[config.mk]
export PLATFORM = ihp-sg13g2
export DESIGN_NAME = gb_capture_ctrl
export DESIGN_NICKNAME = d
export VERILOG_FILES = /design/src/rtl/gb_capture_ctrl.sv
export SDC_FILE = /design/constraint.sdc
export NUM_CORES = 1
export LEC_CHECK = 0
export ABC_CLOCK_PERIOD_IN_PS = 1700
export BUFFER_PORTS_ARGS = -buffer_cell sg13g2_buf_2
export CAP_MARGIN = 20
export CORE_ASPECT_RATIO = 0.7
export CORE_UTILIZATION = 40
export CTS_CLUSTER_SIZE = 8
export DETAILED_ROUTE_END_ITERATION = 6
export PLACE_DENSITY = 0.57
export SLEW_MARGIN = 20
export SYNTH_ARGS = -nofsm -noshare
export SYNTH_HDL_FRONTEND = slang
export SYNTH_SLANG_ARGS = --single-unit
[constraint.sdc]
create_clock -name clk -period 1.7 [get_ports clk]
set_clock_uncertainty 0.1 [all_clocks]
set_input_delay 0 -clock clk [delete_from_list [all_inputs] [get_ports clk]]
set_output_delay 0 -clock clk [all_outputs]
set_load 0.01 [all_outputs]
[src/rtl/gb_capture_ctrl.sv]
// Captures the Game Boy LCD pixel stream (oversampled in the VGA clock domain) into the 2bpp framebuffer.
// Build option GB_DOUBLE_BUFFER_EN: adds a write-bank MSB on fb_waddr and an fb_bank output.
module gb_capture_ctrl #(
  parameter int H_PIXELS       = 160,
  parameter int V_PIXELS       = 144,
  parameter int ADDR_W         = 15,
  parameter int TIMEOUT_CYCLES = 12500
) (
  input  logic              clk,
  input  logic              rst_n,
  input  logic              gb_px_clk,
  input  logic              gb_hsync,
  input  logic              gb_vsync,
  input  logic [1:0]        gb_dat,
  output logic              fb_we,
`ifdef GB_DOUBLE_BUFFER_EN
  output logic [ADDR_W:0]   fb_waddr,
  output logic              fb_bank,
`else
  output logic [ADDR_W-1:0] fb_waddr,
`endif
  output logic [1:0]        fb_wdata,
  output logic              frame_done,
  output logic              frame_valid,
  output logic              timeout,
  output logic              overrun
);

  localparam int PX_W = $clog2(H_PIXELS + 1);
  localparam int LN_W = (V_PIXELS > 1) ? $clog2(V_PIXELS) : 1;
  localparam int WD_W = $clog2(TIMEOUT_CYCLES + 1);
`ifdef GB_DOUBLE_BUFFER_EN
  localparam int WA_W = ADDR_W + 1;
`else
  localparam int WA_W = ADDR_W;
`endif

  typedef enum logic [1:0] {IDLE, ARM, CAPTURE, DONE} state_t;

  state_t            state_q, state_d;
  logic [2:0]        px_sync_q, hs_sync_q, vs_sync_q;
  logic [1:0]        dat_s1_q, dat_s2_q;
  logic [PX_W-1:0]   px_cnt_q, px_cnt_d;
  logic [LN_W-1:0]   line_cnt_q, line_cnt_d;
  logic [ADDR_W-1:0] line_base_q, line_base_d;
  logic [WD_W-1:0]   wd_cnt_q, wd_cnt_d;
  logic              we_q, we_d;
  logic [WA_W-1:0]   waddr_q, waddr_d;
  logic [1:0]        wdata_q, wdata_d;
  logic              done_q, done_d;
  logic              valid_q, valid_d;
  logic              tmo_q, tmo_d;
  logic              ovr_q, ovr_d;
`ifdef GB_DOUBLE_BUFFER_EN
  logic              wbank_q, wbank_d;
  logic              bank_q, bank_d;
`endif

  logic              px_fall, hs_rise, vs_rise;
  logic [PX_W-1:0]   px_t;
  logic [LN_W-1:0]   line_t;
  logic [ADDR_W-1:0] base_t, lin_addr;

  // bit 0/1 are the synchroniser stages, bit 2 holds the previous synchronised level
  assign px_fall = px_sync_q[2] & ~px_sync_q[1];
  assign hs_rise = ~hs_sync_q[2] & hs_sync_q[1];
  assign vs_rise = ~vs_sync_q[2] & vs_sync_q[1];

  always_comb begin
    state_d     = state_q;
    px_cnt_d    = px_cnt_q;
    line_cnt_d  = line_cnt_q;
    line_base_d = line_base_q;
    wd_cnt_d    = wd_cnt_q;
    we_d        = 1'b0;
    waddr_d     = waddr_q;
    wdata_d     = wdata_q;
    done_d      = 1'b0;
    valid_d     = valid_q;
    tmo_d       = 1'b0;
    ovr_d       = ovr_q;
    px_t        = px_cnt_q;
    line_t      = line_cnt_q;
    base_t      = line_base_q;
    lin_addr    = '0;
`ifdef GB_DOUBLE_BUFFER_EN
    wbank_d     = wbank_q;
    bank_d      = bank_q;
`endif

    if (state_q == DONE) begin
      done_d  = 1'b1;
      valid_d = 1'b1;
`ifdef GB_DOUBLE_BUFFER_EN
      bank_d  = wbank_q;
      wbank_d = ~wbank_q;
`endif
    end

    // vsync restarts the frame from any state and outranks same-cycle pixel/hsync events
    if (vs_rise) begin
      state_d     = ARM;
      px_cnt_d    = '0;
      line_cnt_d  = '0;
      line_base_d = '0;
      wd_cnt_d    = '0;
      ovr_d       = 1'b0;
    end else begin
      unique case (state_q)
        IDLE: ;
        ARM, CAPTURE: begin
          if (hs_rise && px_t != '0) begin
            if (line_t == LN_W'(V_PIXELS - 1)) begin
              ovr_d = 1'b1;
            end else begin
              line_t = line_t + LN_W'(1);
              base_t = base_t + ADDR_W'(H_PIXELS);
              px_t   = '0;
            end
          end
          if (px_fall) begin
            wd_cnt_d = '0;
            if (px_t < PX_W'(H_PIXELS)) begin
              lin_addr = base_t + ADDR_W'(px_t);
`ifdef GB_DOUBLE_BUFFER_EN
              waddr_d  = {wbank_q, lin_addr};
`else
              waddr_d  = lin_addr;
`endif
              we_d     = 1'b1;
              wdata_d  = dat_s2_q;
              state_d  = (line_t == LN_W'(V_PIXELS - 1) && px_t == PX_W'(H_PIXELS - 1)) ? DONE : CAPTURE;
              px_t     = px_t + PX_W'(1);
            end else begin
              ovr_d = 1'b1;
            end
          end else if (wd_cnt_q == WD_W'(TIMEOUT_CYCLES - 1)) begin
            tmo_d    = 1'b1;
            valid_d  = 1'b0;
            wd_cnt_d = '0;
            state_d  = IDLE;
          end else begin
            wd_cnt_d = wd_cnt_q + WD_W'(1);
          end
          px_cnt_d    = px_t;
          line_cnt_d  = line_t;
          line_base_d = base_t;
        end
        DONE: begin
          wd_cnt_d = '0;
          state_d  = IDLE;
        end
        default: state_d = IDLE;
      endcase
    end
  end

  always_ff @(posedge clk) begin
    if (!rst_n) begin
      state_q     <= IDLE;
      px_sync_q   <= '0;
      hs_sync_q   <= '0;
      vs_sync_q   <= '0;
      dat_s1_q    <= '0;
      dat_s2_q    <= '0;
      px_cnt_q    <= '0;
      line_cnt_q  <= '0;
      line_base_q <= '0;
      wd_cnt_q    <= '0;
      we_q        <= 1'b0;
      waddr_q     <= '0;
      wdata_q     <= '0;
      done_q      <= 1'b0;
      valid_q     <= 1'b0;
      tmo_q       <= 1'b0;
      ovr_q       <= 1'b0;
`ifdef GB_DOUBLE_BUFFER_EN
      wbank_q     <= 1'b0;
      bank_q      <= 1'b0;
`endif
    end else begin
      state_q     <= state_d;
      px_sync_q   <= {px_sync_q[1:0], gb_px_clk};
      hs_sync_q   <= {hs_sync_q[1:0], gb_hsync};
      vs_sync_q   <= {vs_sync_q[1:0], gb_vsync};
      dat_s1_q    <= gb_dat;
      dat_s2_q    <= dat_s1_q;
      px_cnt_q    <= px_cnt_d;
      line_cnt_q  <= line_cnt_d;
      line_base_q <= line_base_d;
      wd_cnt_q    <= wd_cnt_d;
      we_q        <= we_d;
      waddr_q     <= waddr_d;
      wdata_q     <= wdata_d;
      done_q      <= done_d;
      valid_q     <= valid_d;
      tmo_q       <= tmo_d;
      ovr_q       <= ovr_d;
`ifdef GB_DOUBLE_BUFFER_EN
      wbank_q     <= wbank_d;
      bank_q      <= bank_d;
`endif
    end
  end

  assign fb_we       = we_q;
  assign fb_waddr    = waddr_q;
  assign fb_wdata    = wdata_q;
  assign frame_done  = done_q;
  assign frame_valid = valid_q;
  assign timeout     = tmo_q;
  assign overrun     = ovr_q;
`ifdef GB_DOUBLE_BUFFER_EN
  assign fb_bank     = bank_q;
`endif

endmodule

==> results_dict.tcl, run 1 <==
set metrics [dict create \
    p_clk_share_pct 43.8 \
    cp_max_fo 6 \
    ys.warnings.count 1 \
    ys.flop_type "dfrbpq_1" \
    synth_top_cell_area_share_pct 50.8 \
    grt_pass1_vias 3769 \
    antenna_found_initial 0 \
    syn_inst 458 \
    start_util_pct 41.8 \
    p_sw_share_pct 14.7 \
    drv_fanout 1 \
    crit_family "simple AND/OR/NAND/NOR gates" \
    synth_top_area_cell "dfrbpq_1" \
    wl_um 13900 \
    synthTopCellsByArea "dfrbpq_1, nor2_1, xnor2_1" \
    utilization_pct 51.9 \
    outcome "complete, but fails checks" \
    grt_pass1_wl_um 23100 \
    ys_top_cells_by_count "dfrbpq_1, nor2_1, a21oi_1, nand2_1, o21ai_1" \
    core-area_mm2 0.0178 \
    arrival_ps 1660 \
    worst-path-buf-inv 1 \
    clockBufferDepth 2 \
    port_buffers 28 \
    hpwl_um 10700 \
    fillers 1026 \
    crit_chain "nor4_1 > a21o_1 > buf_2 > nor4_1 > nand3_1 > xor2_1 > nor2_1" \
    crit_cells 7 \
    p_switching_uw 678 \
    seqPwrFrac_pct 53.9 \
    n_tap_cell 0 \
    crit_required_ps 1770 \
    drv_cap 0 \
    grt_use_total_pct 6.84 \
    nets 613 \
    final-setup-viol-count 0 \
    multi_input_area_mm2 0.00328 \
    worstMarginPinSlew_ps 368 \
    ys_ff_latch 77 \
    row_count 29 \
    clock_sinks 77 \
    ys_seq_area_share_pct 50.8 \
    dieArea_mm2 0.0295 \
    cts_root_buf "buf_8" \
    seq_area_mm2 0.00377 \
    drt_drc_violations_left 0 \
    r2r_end "line_cnt_q[7]" \
    critPathCapture "line_cnt_q[7]" \
    slew_headroom_pct 85.3 \
    startpoint_type "register" \
    intPower_uw 3920 \
    critPathLaunch "px_cnt_q[0]" \
    power_density_mw_per_mm2 498 \
    hold_viol 0 \
    cts_made_buffers 17 \
    detail-route-antenna-nets 0 \
    crit_path_frequent_cell "nor4_1" \
    min_path_type "reg2reg" \
    h-tree-depth 4 \
    num_vias 3456 \
    period_minus_slack_ps 1580 \
    die_y_um 149 \
    fmax_mhz 632 \
    critPathKind "reg2reg" \
    p_leak_uw 0.579 \
    place_congestion 0.481 \
    wl_per_cell_um 22.8 \
    viasPerCell 5.69 \
    yosys.cell_count.top_type "dfrbpq_1" \
    cpMaxStageDelayCell "nor4_1" \
    n_antenna_cell 0 \
    r2r-start "px_cnt_q[0]" \
    r2r_setup_slack_ps 120 \
    ir_drop_v 0.0149 \
    cts_tree "built" \
    cpPeakStageDelay_ps 320 \
    drive_gt1_share_pct 9.88 \
    hold_start "px_sync_q[0]" \
    overflow 0 \
    ys_types 34 \
    end_kind "register" \
    grt_max_degree 17 \
    reg2reg_depth 7 \
    violations "max-fanout violations" \
    rsz0062_at_grt "no" \
    slew_violations 0 \
    clock_latency_ps 300 \
    dr.pass1.iters 4 \
    synthToLayoutAreaGrowth_pct 24.3 \
    num_io_pins 29 \
    period_share_pct 93.1 \
    die_x_um 198 \
    worstHoldPathCells 1 \
    clk_pin_slew_ps 30 \
    comb_power_share_pct 2.3 \
    finalSetupTns_ps 0 \
    syn_area_per_cell_um2 16.2 \
    hold_slack_ps 159 \
    drt_iter0_markers 120 \
    synth_area_mm2 0.00743 \
]
[how the worst min path moves through the flow]
stage / to / slack (ps)
2_1_floorplan: dat_s1_q[0] / -9
3_3_place_gp: vs_sync_q[0] / 60
3_5_place_dp: vs_sync_q[0] / 60
4_1_cts: dat_s2_q[1] / 160
5_1_grt: dat_s2_q[0] / 170
6_report: px_sync_q[1] / 160
[cell usage in the layout (no fill, tap or decap), types with 6 or more instances in the layout]
master and instances:
nand2_1 36, nand2b_1 11, o21ai_1 28, buf_1 42, inv_1 16, a22oi_1 10, nand4_1 12, nor4_1 11
a21o_1 7, dlygate4sd3_1 11, a21oi_1 35, tiehi 77, buf_2 34, nand3_1 15, buf_16 16, or2_1 6
nor2_1 62, nor3_1 15, dfrbpq_1 77, and2_1 19, xor2_1 6, xnor2_1 24
[area by class of cell]
| cell class | instances | area share, % |
|---|---|---|
| Tie cell | 77 | 6.05 |
| Clock inverter | 3 | 0.177 |
| Timing Repair Buffer | 87 | 8.58 |
| Multi-Input combinational cell | 333 | 35.5 |
| Sequential cell | 77 | 40.8 |
| Inverter | 13 | 0.766 |
| Clock buffer | 17 | 8.11 |
[sequential cells by signal (all words and copies together) (netlist names), 2 cells and up]
register and cells:
px_sync_q 3, fb_waddr 15, hs_sync_q 3, dat_s2_q 2, wd_cnt_q 14, px_cnt_q 8
vs_sync_q 3, dat_s1_q 2, line_base_q 10, fb_wdata 2, line_cnt_q 8, state_q 2
[per-layer routing]
metal,part of all wire (%),global-route usage (%),wire length (um),vias up
Metal1,-,-,-,1840
Metal2,46,14.8,6360,1569
Metal3,52,12.6,7230,47
Metal4,2.0,0.0923,274,0
Metal5,0,0,0,-
[stage by stage]
| step | std cells | worst slack, ps | instance area [um^2] | total power (uW) |
|---|---|---|---|---|
| 2_1_floorplan | 534 | 274 | 7980 | 2560 |
| 5_1_grt | 607 | 17.0 | 9240 | 4730 |
| 3_5_place_dp | 573 | 109 | 8260 | 2590 |
| 4_1_cts | 604 | 108 | 9210 | 4630 |
| 3_3_place_gp | 573 | 116 | 8260 | 2590 |
| 6_report | 607 | 117 | 9240 | 4600 |
[logic make-up (layout without fill, tap and decap cells)]
logic type	after synthesis	after routing	synth area share (%)
simple gates	212	212	25.5
compound gates	86	86	11.4
flops	77	77	50.8
buf+inv	47	120	5.08
xor+xnor	30	30	5.86
mux	5	5	1.22
other cells	1	77	0.0977
[repair_timing]
action	CTS	global route
setup endpoints to repair	0	7
gates resized for setup	0	2
endpoints found under the hold margin	10	0
hold buffers	11	0
setup buffers	0	3
[power groups by stage]
| stage | clock network (uW) | logic [uW] | registers [uW] |
|---|---|---|---|
| after floorplan | 0 | 63.8 | 2500 |
| after global placement | 0 | 89.7 | 2500 |
| after detailed placement | 0 | 89.7 | 2500 |
| after CTS | 2050 | 105 | 2480 |
| after global routing | 2130 | 122 | 2480 |
| final | 2020 | 107 | 2480 |
(Power assumes the default switching activity.)
==> run 2, diff against run 1 <==
--- a/config.mk
+++ b/config.mk
@@ -5,6 +5,7 @@
 export SDC_FILE = /design/constraint.sdc
 export NUM_CORES = 1
 export LEC_CHECK = 0
+export ABC_AREA = 1
 export ABC_CLOCK_PERIOD_IN_PS = 1700
 export BUFFER_PORTS_ARGS = -buffer_cell sg13g2_buf_2
 export CAP_MARGIN = 20
==> run 2 against run 1 <==
The flow finishes with violations (max-fanout violations, negative setup slack). Sequential cell count is the same. Die area down 3.6%. Register-to-register slack lost 200 ps. Via count increased by 4.8%. Hold slack worse by 33 ps. Synthesized cell count up 2.6%. Highest routed layer unchanged. First-iteration DRC count rose by 30%.
==> results_dict.tcl, run 2 <==
set metrics [dict create \
    grt_pass1_vias 3752 \
    synth_area_mm2 0.00710 \
    worstMarginPinSlew_ps 236 \
    clockBufferDepth 2 \
    arrival_ps 1840 \
    n_tap_cell 0 \
    die_y_um 146 \
    start_util_pct 40.7 \
    h-tree-depth 4 \
    drt_drc_violations_left 0 \
    outcome "complete, but fails checks" \
    min_path_type "in2reg" \
    hold_viol 0 \
    largest_reg_flops 15 \
    n_antenna_cell 0 \
    grt_use_total_pct 6.50 \
    dieArea_mm2 0.0284 \
    drt_iter0_markers 156 \
    grt_pass1_wl_um 21200 \
    mostFrequentLayoutCells "buf_1, tiehi, dfrbpq_1" \
    cp_max_fo 3 \
    ys_types 29 \
    r2r_end "fb_waddr[13]" \
    r2r_setup_slack_ps -80 \
    synth_top_area_cell "dfrbpq_1" \
    clock_sinks 77 \
    antenna_found_initial 0 \
    drv_cap 0 \
    place_congestion 0.478 \
    ys_seq_area_share_pct 53.2 \
    cts_tree "built" \
    fin_total_pwr_uw 4740 \
    rsz0062_at_grt "yes" \
    period_minus_slack_ps 1780 \
    fmax_mhz 562 \
    syn_inst 470 \
    nets 718 \
    drive_gt1_share_pct 17.4 \
    critPathKind "reg2reg" \
    reg2reg_depth 14 \
    overflow 0 \
    wl_per_cell_um 18.9 \
    slew_headroom_pct 90.6 \
    r2r-start "hs_sync_q[1]" \
    p_leak_uw 0.527 \
    row_count 29 \
    hold_start "gb_hsync" \
    port_buffers 28 \
    ys_ff_latch 77 \
    worstHoldEndpoint "hs_sync_q[0]" \
    wl_um 13400 \
    hold_slack_ps 125 \
    layout_commonest_cell "buf_1" \
    num_vias 3623 \
    synthTopCellsByArea "dfrbpq_1, a21oi_1, nor2_1" \
    clk_pin_slew_ps 30 \
    syn_area_per_cell_um2 15.1 \
    ir_drop_v 0.0122 \
    power_density_mw_per_mm2 478 \
    worstHoldPathCells 4 \
    fillers 968 \
    detail-route-antenna-nets 0 \
    drv_fanout 1 \
    die_x_um 194 \
    dr.pass1.iters 4 \
    place_area_mm2 0.00842 \
    hpwl_um 9750 \
    ys_top_cells_by_count "dfrbpq_1, inv_1, nor2_1" \
    num_io_pins 29 \
    place_ws_ps -115 \
    cts_made_buffers 17 \
    synthToLayoutAreaGrowth_pct 39.7 \
    clock_latency_ps 290 \
    cts_root_buf "buf_8" \
    core-area_mm2 0.0174 \
    slew_violations 0 \
    final_cell_area_mm2 0.00991 \
    final-setup-viol-count 4 \
    yosys.cell_count.top_type "dfrbpq_1" \
    period_share_pct 105 \
    viasPerCell 5.09 \
    crit_required_ps 1760 \
    synth_top_cell_area_share_pct 53.2 \
    startpoint_type "register" \
    ys.flop_type "dfrbpq_1" \
    violations "max-fanout violations, negative setup slack" \
    fin_ws_ps -80.3 \
    ys.warnings.count 1 \
    end_kind "register" \
    grt_max_degree 17 \
]
run 2: how the worst max path moves through the flow:
stage          slack, ps            to  cells past startpoint          start
2_1_floorplan          1  fb_waddr[14]                     17    px_cnt_q[6]
3_3_place_gp         -40  fb_waddr[14]                     18    px_cnt_q[7]
3_5_place_dp        -120  fb_waddr[12]                     19  line_cnt_q[4]
4_1_cts              -80  fb_waddr[14]                     16   hs_sync_q[1]
5_1_grt             -250  fb_waddr[13]                     14   hs_sync_q[1]
6_report             -80  fb_waddr[13]                     14   hs_sync_q[1]
run 2: cells by family after synthesis:
logic type | after synthesis | share of synthesized area, %
DFF | 77 | 53.2
and+or+nand+nor | 189 | 22.5
buffers and inverters | 82 | 6.83
other | 1 | 0.102
AOI/OAI and AO/OA | 103 | 13.8
xor gates and xnor gates | 18 | 3.68
run 2: power breakdown:
part | internal [uW] | switching (uW)
combinational | 79.1 | 125
sequential | 2510 | 15.9
clock | 1410 | 602
total | 4000 | 743
run 2: final cells by class:
cell class	instances	area [um^2]	share of cell area, %
clock buffer	17	749	7.56
tie	77	559	5.64
timing repair buffer	158	1410	14.2
clock inverter	3	16.3	0.165
inverter	70	415	4.19
sequential	77	3780	38.2
multi-input combinational	310	2980	30.1
run 2: metrics by stage:
step | instances | setup TNS (ps) | utilization (%)
final | 712 | -254 | 56.9
after CTS | 696 | -197 | 54.9
after floorplan | 546 | 0 | -
after global placement | 640 | -49.8 | 48.3
after detailed placement | 640 | -681 | 48.3
after global routing | 712 | -2450 | 56.9
run 2: critical path: stages (launching register included):
cell and delay (ps):
dfrbpq_1 180, nor2b_2 100, nor2b_2 130, buf_1 90, nand3_1 80, xnor2_1 150
a21oi_2 90, nor2b_2 110, nor2b_1 50, nor3_2 120, nand4_1 180, buf_1 120
nand2_2 30, nand2_1 50, a21oi_1 60
run 2: repair_timing:
item / in CTS / in global routing
endpoints found under the hold margin: 19 / 0
setup buffers: 32 / 25
pin swaps: 13 / 24
hold buffers: 6 / 0
resized for setup: 10 / 45
setup endpoints to repair: 15 / 32
run 2: metal layers:
metal	vias to the layer above	global-route usage, %	routed length (um)
Metal3	55	11.9	6430
Metal1	1986	-	-
Metal2	1582	14.2	6810
Metal5	-	0	0
Metal4	0	0	208
==> run 3, diff against run 2 <==
--- a/config.mk
+++ b/config.mk
@@ -6,7 +6,7 @@
 export NUM_CORES = 1
 export LEC_CHECK = 0
 export ABC_AREA = 1
-export ABC_CLOCK_PERIOD_IN_PS = 1700
+export ABC_CLOCK_PERIOD_IN_PS = 2300
 export BUFFER_PORTS_ARGS = -buffer_cell sg13g2_buf_2
 export CAP_MARGIN = 20
 export CORE_ASPECT_RATIO = 0.7
==> constraint.sdc (replaced) <==
create_clock -name clk -period 2.3 [get_ports clk]
set_clock_uncertainty 0.1 [all_clocks]
set_input_delay 0 -clock clk [delete_from_list [all_inputs] [get_ports clk]]
set_output_delay 0 -clock clk [all_outputs]
set_load 0.01 [all_outputs]
==> run 3 against run 2 <==
Sequential share of layout area is 4.2 points higher. Setup slack better by 430 ps. Non-clock buffer count is 99 lower. Sequential power is 26% lower. Die area stayed put. Fmax is 8.9% lower. The run ends with max-fanout violations unresolved. Largest cell class unchanged.
==> results_dict.tcl, run 3 (same netlist as run 2, synthesis figures left out) <==
set metrics [dict create \
    place_area_mm2 0.00796 \
    num_vias 3204 \
    hold_viol 0 \
    violations "max-fanout violations" \
    nets 619 \
    startpoint_type "register" \
    r2r-start "line_cnt_q[4]" \
    dp_cells 582 \
    min_path_type "reg2reg" \
    critPathKind "reg2reg" \
    multi_input_area_mm2 0.00283 \
    p_clk_share_pct 42.7 \
    cpPeakStageDelay_ps 200 \
    mostFrequentLayoutCells "dfrbpq_1, tiehi, inv_1" \
    rsz0062_at_grt "no" \
    finalNonFillerCells 613 \
    cts_made_buffers 17 \
    n_tap_cell 0 \
    h-tree-depth 4 \
    gr-usage-metal3_pct 11.9 \
    utilization_pct 51.1 \
    drv_cap 0 \
    wl_metal4_um 147 \
    crit_required_ps 2370 \
    intPower_uw 2940 \
    cpMaxStageDelayCell "dfrbpq_1" \
    n_antenna_cell 0 \
    slew_violations 0 \
    use_metal2_pct 13.0 \
    worst-path-buf-inv 1 \
    busiest_layer "Metal2" \
    reg2reg_depth 17 \
    dr.pass1.iters 4 \
    cts_setup_buffers 0 \
    clock_latency_ps 290 \
    cp_max_fo 6 \
    dieArea_mm2 0.0284 \
    wl_per_cell_um 19.9 \
    detail-route-antenna-nets 0 \
    drt_iter0_markers 114 \
    finalSetupTns_ps 0 \
    num_io_pins 29 \
    final_cell_area_mm2 0.00890 \
    drt_drc_violations_left 0 \
    final-setup-viol-count 0 \
    p_switching_uw 535 \
    clk_pin_slew_ps 30 \
    clockBufferDepth 2 \
    comb_power_share_pct 3.6 \
    hpwl_um 9370 \
    worstMarginPinSlew_ps 372 \
    arrival_ps 2030 \
    wl_um 12200 \
    p_sw_share_pct 15.4 \
    worstHoldPathCells 2 \
    grt_use_total_pct 6.23 \
    drv_fanout 1 \
    die_y_um 146 \
    port_buffers 28 \
    ir_drop_v 0.00470 \
    seqPwrFrac_pct 53.7 \
    outcome "complete, but fails checks" \
    slew_headroom_pct 85.2 \
    crit_chain "inv_4 > nand2_1 > nor3_1 > nand2_2 > nand2_2 > nand2_2 > nor2_1 > a21oi_2 > nor2b_1 > nor2b_1 > nor3_2 > nand4_1 > nand2_2 > nand2_2 > nand2_2 > nand2_2 > nor2_2" \
    wl_metal3_um 6360 \
    period_minus_slack_ps 1950 \
    fillers 1013 \
    grt_pass1_vias 3517 \
    r2r_end "fb_waddr[14]" \
    cts_root_buf "buf_8" \
    hold_start "vs_sync_q[0]" \
    grt_max_degree 17 \
    row_count 29 \
    die_x_um 194 \
    largest_reg_flops 15 \
    cts_tree "built" \
    grt_pass1_wl_um 20200 \
    clock_sinks 77 \
    seq_area_mm2 0.00377 \
    fmax_mhz 512 \
    power_density_mw_per_mm2 391 \
    crit_path_frequent_cell "nand2_2" \
    end_kind "register" \
    drive_gt1_share_pct 11.4 \
    p_leak_uw 0.577 \
    wl_metal2_um 5670 \
    place_congestion 0.478 \
    core-area_mm2 0.0174 \
    viasPerCell 5.23 \
    r2r_setup_slack_ps 350 \
    worstHoldEndpoint "vs_sync_q[1]" \
    gr-usage-metal4_pct 0 \
    start_util_pct 40.7 \
    synthToLayoutAreaGrowth_pct 25.4 \
    period_share_pct 85.0 \
    overflow 0 \
    fin_total_pwr_uw 3480 \
    crit_family "simple AND/OR/NAND/NOR gates" \
    antenna_found_initial 0 \
]
[run 3: worst min-delay path, delay by kind of cell (launching register included)]
family                 cells  cell delay (ps)
flip-flops                 1              160
buffers and inverters      1               20
AND/OR/NAND/NOR            1               30
[run 3: metal layers]
| layer | part of all wire (%) | up-vias |
|---|---|---|
| Metal1 | - | 1791 |
| Metal2 | 47 | 1384 |
| Metal3 | 52 | 29 |
| Metal4 | 1.2 | 0 |
| Metal5 | 0 | - |
[run 3: power groups by stage]
| stage | logic, uW | registers (uW) | clock network, uW |
|---|---|---|---|
| 6_report | 126 | 1870 | 1490 |
| 4_1_cts | 124 | 1870 | 1510 |
| 3_5_place_dp | 113 | 1880 | 0 |
| 5_1_grt | 143 | 1870 | 1570 |
| 2_1_floorplan | 82.6 | 1880 | 0 |
| 3_3_place_gp | 112 | 1880 | 0 |
[run 3: how the worst max path moves through the flow]
stage               depth (start not counted)     startpoint  slack [ps]           end
global route                               19  line_cnt_q[4]          30  fb_waddr[12]
CTS                                        19  line_cnt_q[4]         330  fb_waddr[12]
global placement                           18    px_cnt_q[6]         370  fb_waddr[14]
floorplan                                  18    px_cnt_q[6]         590  fb_waddr[14]
finish                                     17  line_cnt_q[4]         350  fb_waddr[14]
detailed placement                         19  line_cnt_q[4]         340  fb_waddr[12]
[run 3: what timing repair did]
| action | CTS | global route |
|---|---|---|
| hold buffers | 11 | 0 |
| gates resized for setup | 0 | 0 |
| hold endpoints to repair | 22 | 0 |
[run 3: cell type report]
cell class | instances | share of cell area, %
sequential | 77 | 42.4
clock buffer | 17 | 8.42
inverter | 70 | 4.42
timing repair buffer | 59 | 6.50
tie | 77 | 6.28
multi-input combinational | 310 | 31.8
clock inverter | 3 | 0.183
[run 3: metrics by stage]
step,worst slack [ps],hold slack [ps]
after floorplan,586,-16.9
after global placement,365,48.4
after detailed placement,344,50.2
after CTS,329,151
after global routing,29.8,163
final,346,151
